<file path="config.mk">
export PLATFORM = ihp-sg13g2
export DESIGN_NAME = chain_driver_sequencer
export DESIGN_NICKNAME = d
export VERILOG_FILES = /design/src/rtl/chain_driver_sequencer.sv
export SDC_FILE = /design/constraint.sdc
export NUM_CORES = 1
export LEC_CHECK = 0
export BUFFER_PORTS_ARGS = -buffer_cell sg13g2_buf_2
export CORE_UTILIZATION = 45
export DETAILED_ROUTE_END_ITERATION = 16
export GPL_ROUTABILITY_DRIVEN = 0
export PLACE_DENSITY = 0.78
export SYNTH_ARGS = -nofsm -noshare
export SYNTH_HDL_FRONTEND = slang
export SYNTH_SLANG_ARGS = --single-unit
export TNS_END_PERCENT = 100
</file>
<file path="constraint.sdc">
create_clock -name clk -period 1.1 [get_ports clk]
set_input_delay 0.165 -clock clk [delete_from_list [all_inputs] [get_ports clk]]
set_output_delay 0.165 -clock clk [all_outputs]
set_load 0.005 [all_outputs]
</file>
<file path="src/rtl/chain_driver_sequencer.sv">
// rtl/chain_driver_sequencer.sv - multi-channel Next_Edge burst sequencer with thermometer drive-strength enables
// Optional macro CHAIN_DRV_ABORT_EN enables the Abort input and the Aborted flag.
module chain_driver_sequencer #(
    parameter int CHANNELS   = 4,
    parameter int STAGES     = 4,
    parameter int EDGE_CNT_W = 8,
    parameter int GAP_W      = 4,
    localparam int STR_W     = $clog2(STAGES + 1)
) (
    input  logic                         clk,
    input  logic                         rst_n,
    input  logic                         Start,
    input  logic [EDGE_CNT_W-1:0]        Num_Edges,
    input  logic [GAP_W-1:0]             Gap,
    input  logic [STR_W-1:0]             Strength,
    input  logic [CHANNELS-1:0]          Chan_Mask,
    input  logic                         Abort,
    output logic                         Busy,
    output logic                         Done,
    output logic                         Aborted,
    output logic [EDGE_CNT_W-1:0]        Edge_Count,
    output logic [CHANNELS-1:0]          Next_Edge_LowV,
    output logic [CHANNELS*STAGES-1:0]   Drive_En
);

    typedef enum logic [2:0] {
        S_IDLE,
        S_ARM,
        S_LAUNCH,
        S_GAP,
        S_DONE
    } state_t;

    state_t state, state_next;

    logic [EDGE_CNT_W-1:0] num_q;
    logic [GAP_W-1:0]      gap_q;
    logic [STR_W-1:0]      str_q;
    logic [CHANNELS-1:0]   mask_q;
    logic [EDGE_CNT_W-1:0] edge_cnt;
    logic [GAP_W-1:0]      gap_cnt;
    logic [CHANNELS-1:0]   next_edge;
    logic [STR_W-1:0]      str_sat;
    logic [EDGE_CNT_W-1:0] edge_cnt_inc;
    logic                  last_edge;
    logic                  abort_req;
    logic                  active;

`ifdef CHAIN_DRV_ABORT_EN
    assign abort_req = Abort;
`else
    logic abort_unused;
    assign abort_unused = Abort;
    assign abort_req    = 1'b0;
`endif

    assign str_sat      = (Strength > STR_W'(STAGES)) ? STR_W'(STAGES) : Strength;
    assign edge_cnt_inc = edge_cnt + EDGE_CNT_W'(1);
    assign last_edge    = (edge_cnt_inc == num_q);
    assign active       = (state == S_ARM) || (state == S_LAUNCH) || (state == S_GAP);

    always_ff @(posedge clk or negedge rst_n) begin
        if (!rst_n) begin
            state <= S_IDLE;
        end else begin
            state <= state_next;
        end
    end

    // Gap=0 chains LAUNCH back-to-back so edges are spaced Gap+1 clocks apart.
    always_comb begin
        state_next = state;
        case (state)
            S_IDLE: begin
                if (Start) state_next = S_ARM;
            end
            S_ARM: begin
                if (abort_req || num_q == '0) state_next = S_DONE;
                else                          state_next = S_LAUNCH;
            end
            S_LAUNCH: begin
                if (abort_req || last_edge) state_next = S_DONE;
                else if (gap_q == '0)       state_next = S_LAUNCH;
                else                        state_next = S_GAP;
            end
            S_GAP: begin
                if (abort_req)          state_next = S_DONE;
                else if (gap_cnt == '0) state_next = S_LAUNCH;
            end
            S_DONE: begin
                state_next = S_IDLE;
            end
            default: begin
                state_next = S_IDLE;
            end
        endcase
    end

    always_ff @(posedge clk or negedge rst_n) begin
        if (!rst_n) begin
            num_q     <= '0;
            gap_q     <= '0;
            str_q     <= '0;
            mask_q    <= '0;
            edge_cnt  <= '0;
            gap_cnt   <= '0;
            next_edge <= '0;
        end else begin
            case (state)
                S_IDLE: begin
                    if (Start) begin
                        num_q    <= Num_Edges;
                        gap_q    <= Gap;
                        str_q    <= str_sat;
                        mask_q   <= Chan_Mask;
                        edge_cnt <= '0;
                    end
                end
                S_LAUNCH: begin
                    if (!abort_req) begin
                        next_edge <= next_edge ^ mask_q;
                        edge_cnt  <= edge_cnt_inc;
                        if (gap_q != '0) gap_cnt <= gap_q - GAP_W'(1);
                    end
                end
                S_GAP: begin
                    if (!abort_req && gap_cnt != '0) gap_cnt <= gap_cnt - GAP_W'(1);
                end
                default: begin
                end
            endcase
        end
    end

`ifdef CHAIN_DRV_ABORT_EN
    logic aborted_q;

    always_ff @(posedge clk or negedge rst_n) begin
        if (!rst_n) begin
            aborted_q <= 1'b0;
        end else if (state == S_IDLE && Start) begin
            aborted_q <= 1'b0;
        end else if (active && abort_req) begin
            aborted_q <= 1'b1;
        end
    end

    assign Aborted = aborted_q;
`else
    assign Aborted = 1'b0;
`endif

    always_comb begin
        Drive_En = '0;
        for (int c = 0; c < CHANNELS; c++) begin
            for (int i = 0; i < STAGES; i++) begin
                Drive_En[c*STAGES + i] = active && mask_q[c] && (i < int'(str_q));
            end
        end
    end

    assign Busy           = active;
    assign Done           = (state == S_DONE);
    assign Edge_Count     = edge_cnt;
    assign Next_Edge_LowV = next_edge;

endmodule

</file>
==> results of run 1 <==
## cells in the final DEF, fill, tap and decap left out
cell type  synthesis  routed
tielo              1       1
a21oi_1            9       6
buf_8              2       1
nand2_1           18      12
nor4_2             0       1
dfrbpq_1          38      31
xnor2_1            8       8
dfrbpq_2           0       7
and4_2             1       1
and2_1             5       5
mux2_1            19      19
buf_1              6      38
and3_1             6       6
nand3_1            8       8
or4_1              2       2
nand2b_1           3       3
buf_4              0      10
inv_1              4       6
nor2b_2            0       2
and4_1             1       1
xor2_1             4       4
nand4_1            4       4
nand3b_1           2       2
nor2_1            24       8
a21oi_2            0       3
nor4_1             2       1
a221oi_1           1       1
nor3_2             0       2
or2_1              1       1
a21o_1             2       2
nor2b_1           11       9
nand2_2            1       7
buf_2              0      62
o21ai_1           24      24
nor2_2             0      16
nor3_1            10       8
a22oi_1            2       2
## metal layers
metal | global-route usage, % | vias to the layer above | part of all wire (%)
Metal3 | 10.18 | 35 | 43
Metal2 | 17.39 | 870 | 55
Metal5 | 0 | - | 0
Metal1 | - | 995 | -
Metal4 | 0 | 0 | 2.3
## logic make-up after synthesis
family	Yosys count	share of synthesized area [%]
XOR/XNOR	12	4.647
buffers and inverters	12	3.001
other	1	0.1936
multiplexers	19	9.197
AND/OR/NAND/NOR	99	23.67
AO/OA/AOI/OAI	38	9.630
flip-flops	38	49.66
## power groups by stage
stage	clock network [mW]	logic, mW	registers [mW]
final	0.678	2.42	3.09
after global routing	0.756	2.66	3.16
after CTS	0.694	2.21	3.06
after detailed placement	0	2.09	3.09
after global placement	0	2.02	3.07
after floorplan	0	1.35	3.01
## state kept, by name, summed over array words and instances (netlist names)
register,count
Next_Edge_LowV,4
str_q,3
gap_cnt,4
state,3
Edge_Count,8
num_q,8
mask_q,4
gap_q,4
## metrics by stage
stage / instances / hold slack (ns) / util (%)
finish: 324 / 0.1150 / 61.08
CTS: 325 / 0.1029 / 59.47
global placement: 297 / 0.2687 / 55.67
floorplan: 219 / 0.2620 / -
global route: 324 / 0.1041 / 61.08
detailed placement: 297 / 0.2738 / 55.67
## timing repair
action | CTS | global route
gates resized for setup | 8 | 34
pin swaps | 5 | 15
gates cloned | 0 | 0
setup buffers | 12 | 2
endpoints found under the setup margin | 19 | 42
## cell type report
cell class	count	area (sq um)	area share [%]
clock buffers	14	166.9	3.465
flip-flops and latches	38	1874	38.91
multi-input cells	168	1896	39.36
inverters	4	21.77	0.4520
tie cells	1	7.258	0.1507
repair buffers	97	840.1	17.44
clock inverters	2	10.89	0.2260
## worst max-delay path, delay by kind of cell (launching register included)
| family | cells | cell delay (ns) |
|---|---|---|
| compound gates | 1 | 0.07 |
| simple gates | 5 | 0.78 |
| flops | 1 | 0.19 |
## worst max-delay path by stage
| stage | from | endpoint | slack (ns) | cells after the start |
|---|---|---|---|---|
| detailed placement | Edge_Count[2] | state[0] | -0.06 | 6 |
| global route | Edge_Count[0] | state[0] | -0.17 | 8 |
| floorplan | Edge_Count[0] | state[0] | -0.05 | 7 |
| finish | Edge_Count[0] | state[0] | -0.07 | 6 |
| CTS | Edge_Count[0] | state[0] | -0.06 | 6 |
| global placement | Edge_Count[2] | state[0] | -0.02 | 6 |
==> impl_metrics.py, run 1 <==
metrics = {
    "worst_setup_path": {
        "cp_max_fo": 4,
        "reg2reg_slack_ns": -0.07,
        "worstReg2RegEnd": "state[0]",
        "cpPeakStageDelay_ns": 0.24,
        "crit_required_ns": 1.19,
        "critPathSlowestCell": "or4_1",
        "cp-end-kind": "register",
        "critical_path_arrival_ns": 1.26,
        "r2r_start": "Edge_Count[0]",
        "worstSetupStartpointType": "register",
        "cp_cell_sequence": "and4_2 -> nand3_1 -> or4_1 -> nand4_1 -> and3_1 -> a221oi_1",
        "reg2reg_depth": 6,
        "path_class": "register to register",
    },
    "logic_synthesis": {
        "synth_common_cells": "dfrbpq_1, nor2_1, o21ai_1",
        "ys_seq_area_share_pct": 49.66,
        "yosysWarnings": 1,
        "ys_top_cells_by_area": "dfrbpq_1, mux2_1, o21ai_1, nor2_1, nand2_1",
        "synth_seq_cells": 38,
        "avgSynthCellArea_sq_um": 17.12,
        "synth_cell_types": 29,
        "netlist_area_sq_um": 3749,
        "synthCells": 219,
        "ys.flop_type": "dfrbpq_1",
        "synth_top_area_share_pct": 49.66,
        "synth_top_area_cell": "dfrbpq_1",
        "synth_fp_nets": 242,
        "yosysMostFrequentCell": "dfrbpq_1",
    },
    "run_status": {
        "violations": "negative setup slack",
        "status": "finished, violations left",
    },
    "clocking": {
        "clk_pin_slew_worst_paths_ns": 0.04,
        "htreeDepth": 3,
        "root_buffer": "buf_4",
        "hold_buffers": 0,
        "cts.sinks": 38,
        "clock_latency_ns": 0.22,
        "clockBufferDepth": 2,
        "cts_buffers": 9,
        "cts_tree": "built",
    },
    "routing": {
        "post-route-drc-count": 0,
        "wl_metal3_um": 3331,
        "drt-pass1-iter-count": 4,
        "routed_wirelength_um": 7811,
        "drt-initial-drc-count": 80,
        "vias": 1900,
        "routedWlPerCell_um": 24.11,
        "viasPerCell": 5.864,
        "drt-metal2-wl_um": 4298,
        "wl_metal4_um": 181,
        "ant_nets": 0,
    },
    "pwr": {
        "p_sw_share_pct": 30.78,
        "clockPowerShare_pct": 10.9,
        "internal_power_mw": 4.288,
        "vdd_drop_max_v": 0.01163,
        "power_density_nw_per_um2": 1286,
        "power_mw": 6.195,
        "seqPwrFrac_pct": 50.0,
        "switching_power_mw": 1.907,
        "comb_power_share_pct": 39.1,
        "p_leak_nw": 221.3,
    },
    "layout": {
        "antenna_cells": 0,
        "finish.instance_area_sq_um": 4817,
        "drive_above_1_share_pct": 34.57,
        "fill_cells": 417,
        "area_growth_pct": 28.51,
        "nets": 342,
    },
    "floorplanning": {
        "tap_cells": 0,
        "die_w_um": 126.3,
        "start_util_pct": 47.53,
        "design.core.area_sq_um": 7887,
        "ioPinCount": 54,
        "row_count": 23,
        "dieArea_sq_um": 15940,
        "chipHeight_um": 126.3,
    },
    "global_route": {
        "overflow": 0,
        "antenna_found_initial": 0,
        "grt_use_total_pct": 6.671,
        "grt_pass1_wl_um": 11790,
        "grt_max_degree": 9,
        "grt_pass1_vias": 1934,
    },
    "worst_hold_path": {
        "min-delay-path-class": "primary input to register",
        "hold_path_depth": 3,
        "min_to": "str_q[1]",
        "min_from": "Strength[1]",
    },
    "sta": {
        "fin_crit_sh_pct": 105.9,
        "finalMaxSlewViolations": 0,
        "rsz0062_at_grt": "yes",
        "setup_violations": 3,
        "relSlewSlack_pct": 89.80,
        "layout_setup_ws_ns": -0.06536,
        "hold_viol_final": 0,
        "fin_crit_ns": 1.165,
        "skew_ns": 0.004265,
        "fmax_mhz": 858.1,
        "worst_pin_slew_ns": 0.2558,
        "final.setup.tns_ns": -0.1423,
        "drv_fanout": 0,
    },
    "placed_design": {
        "placed_cell_area_sq_um": 4391,
        "place_ws_ns": -0.06034,
        "port_buffers": 51,
        "dp_hpwl_um": 5733,
    },
    "flow_run": {
        "drv_cap": 0,
    },
}
Note: power is estimated with default switching activity, not from simulation.
==> run 2, diff against run 1 <==
--- a/config.mk
+++ b/config.mk
@@ -6,10 +6,11 @@
 export NUM_CORES = 1
 export LEC_CHECK = 0
 export BUFFER_PORTS_ARGS = -buffer_cell sg13g2_buf_2
+export CORE_ASPECT_RATIO = 0.75
 export CORE_UTILIZATION = 45
 export DETAILED_ROUTE_END_ITERATION = 16
 export GPL_ROUTABILITY_DRIVEN = 0
-export PLACE_DENSITY = 0.78
+export PLACE_DENSITY = 0.71
 export SYNTH_ARGS = -nofsm -noshare
 export SYNTH_HDL_FRONTEND = slang
 export SYNTH_SLANG_ARGS = --single-unit
==> impl_metrics.py, run 2 (synthesis gave the netlist of run 1 again) <==
metrics = {
    "worst_setup_path": {
        "critPathSlowestCell": "or4_1",
        "crit_required_ns": 1.20,
        "cp_top_family": "simple AND/OR/NAND/NOR gates",
        "cp-end-kind": "register",
        "cp_cell_sequence": "and4_2 -> nand3_1 -> or4_1 -> nand4_1 -> and3_1 -> a221oi_1",
        "path_class": "register to register",
        "cpPeakStageDelay_ns": 0.22,
        "crit_cells": 6,
        "worstSetupStartpointType": "register",
        "critical_path_arrival_ns": 1.25,
        "cp_max_fo": 4,
        "reg2reg_depth": 6,
        "worst-path-buf-inv": 0,
    },
    "pwr": {
        "vdd_drop_max_v": 0.01495,
        "seqPwrFrac_pct": 50.3,
        "internal_power_mw": 4.286,
        "p_sw_share_pct": 30.26,
        "power_mw": 6.146,
        "switching_power_mw": 1.860,
        "clockPowerShare_pct": 11.1,
        "comb_power_share_pct": 38.6,
        "power_density_nw_per_um2": 1275,
        "p_leak_nw": 224.8,
    },
    "layout": {
        "final_core_util_pct": 60.64,
        "drive_above_1_share_pct": 32.41,
        "layout_common_cells": "buf_2, buf_1, dfrbpq_1",
        "final_common_cell": "buf_2",
        "antenna_cells": 0,
        "area_growth_pct": 28.56,
        "nets": 342,
    },
    "floorplanning": {
        "ioPinCount": 54,
        "design.core.area_sq_um": 7947,
        "row_count": 20,
        "dieArea_sq_um": 16010,
        "die_w_um": 140.4,
        "start_util_pct": 47.17,
        "tap_cells": 0,
        "chipHeight_um": 114.0,
    },
    "routing": {
        "routedWlPerCell_um": 23.42,
        "vias": 1832,
        "viasPerCell": 5.654,
        "post-route-drc-count": 0,
        "routed_wirelength_um": 7587,
        "drt-initial-drc-count": 82,
        "drt-pass1-iter-count": 4,
        "ant_nets": 0,
    },
    "clocking": {
        "clock_latency_ns": 0.23,
        "cts.sinks": 38,
        "hold_buffers": 0,
        "root_buffer": "buf_4",
        "htreeDepth": 3,
        "clk_pin_slew_worst_paths_ns": 0.04,
        "cts_buffers": 9,
        "clockBufferDepth": 2,
        "cts_tree": "built",
    },
    "sta": {
        "finalMaxSlewViolations": 0,
        "drv_fanout": 0,
        "layout_setup_ws_ns": -0.05040,
        "hold_viol_final": 0,
        "fin_crit_sh_pct": 104.6,
        "fmax_mhz": 869.3,
        "fin_crit_ns": 1.150,
        "setup_violations": 3,
        "worst_pin_slew_ns": 0.2302,
        "skew_ns": 0.005261,
        "rsz0062_at_grt": "yes",
        "relSlewSlack_pct": 90.82,
    },
    "placed_design": {
        "dp_hpwl_um": 5791,
        "port_buffers": 51,
    },
    "global_route": {
        "overflow": 0,
        "grt_pass1_wl_um": 12030,
        "grt_max_degree": 9,
        "grt_use_total_pct": 6.773,
        "antenna_found_initial": 0,
        "grt_pass1_vias": 1970,
    },
    "worst_hold_path": {
        "min-delay-path-class": "primary input to register",
        "hold_path_depth": 3,
    },
    "run_status": {
        "status": "finished, violations left",
        "violations": "negative setup slack",
    },
    "flow_run": {
        "drv_cap": 0,
    },
}
-- run 2: changes by cell type in the layout (fill, tap and decap cells not counted), moves of 2 or more --
| cell | change |
|---|---|
| buf_1 | +2 |
| buf_2 | -4 |
| nor2_1 | +5 |
| nor2_2 | -5 |
| nor3_1 | -2 |
| nor3_2 | +2 |
-- run 2: through the flow --
stage	std cells	worst slack [ns]	hold slack, ns	setup TNS, ns	area (sq um)
2_1_floorplan	219	-0.04656	0.2620	-0.07778	3754
3_3_place_gp	301	-0.02438	0.2696	-0.02819	4445
3_5_place_dp	301	-0.06302	0.2719	-0.09490	4445
4_1_cts	322	-0.05036	0.1076	-0.1011	4688
5_1_grt	324	-0.1485	0.09364	-0.5129	4819
6_report	324	-0.05040	0.1209	-0.1078	4819
-- run 2: what timing repair did --
item / in CTS / in global routing
gates resized for setup: 9 / 27
pin swaps: 4 / 18
gates cloned: 0 / 0
endpoints found under the setup margin: 19 / 43
setup buffers: 5 / 3
-- run 2: layout make-up --
| type | instances | area [sq um] |
|---|---|---|
| clock buffers | 14 | 166.9 |
| inverters | 4 | 21.77 |
| tie cells | 1 | 7.258 |
| flip-flops and latches | 38 | 1874 |
| multi-input cells | 168 | 1882 |
| repair buffers | 97 | 856.4 |
| fillers | 422 | 3128 |
| clock inverters | 2 | 10.89 |
-- run 2: final timing paths --
path | from | end | slack, ns
setup / recovery | Edge_Count[2] | state[0] | -0.05
hold / removal | Strength[1] | str_q[1] | 0.12
setup reg to reg | Edge_Count[2] | state[0] | -0.05
hold reg to reg | Next_Edge_LowV[1] | Next_Edge_LowV[1] | 0.28
max in group asynchronous | rst_n | Edge_Count[5] | 0.63
min in group asynchronous | rst_n | state[2] | 0.16
-- run 2: routing by layer --
metal | share of wire [%] | up-vias | routed length [um] | global-route usage [%]
Metal5 | 0 | - | 0 | 0
Metal4 | 1.3 | 0 | 95 | 0
Metal3 | 47 | 21 | 3572 | 11.67
Metal2 | 52 | 808 | 3919 | 15.98
Metal1 | - | 1003 | - | -
-- run 2: worst reg2reg max path: stages, from the launching register on --
cell      delay, ns
dfrbpq_2       0.19
and4_2         0.19
nand3_1        0.14
or4_1          0.22
nand4_1        0.07
and3_1         0.15
a221oi_1       0.07
-- run 2: power groups by stage --
| stage | clock [mW] | sequential (mW) | combinational [mW] |
|---|---|---|---|
| floorplan | 0 | 3.01 | 1.35 |
| global route | 0.756 | 3.15 | 2.62 |
| finish | 0.681 | 3.09 | 2.37 |
| CTS | 0.696 | 3.07 | 2.23 |
| global placement | 0 | 3.08 | 2.09 |
| detailed placement | 0 | 3.09 | 2.14 |
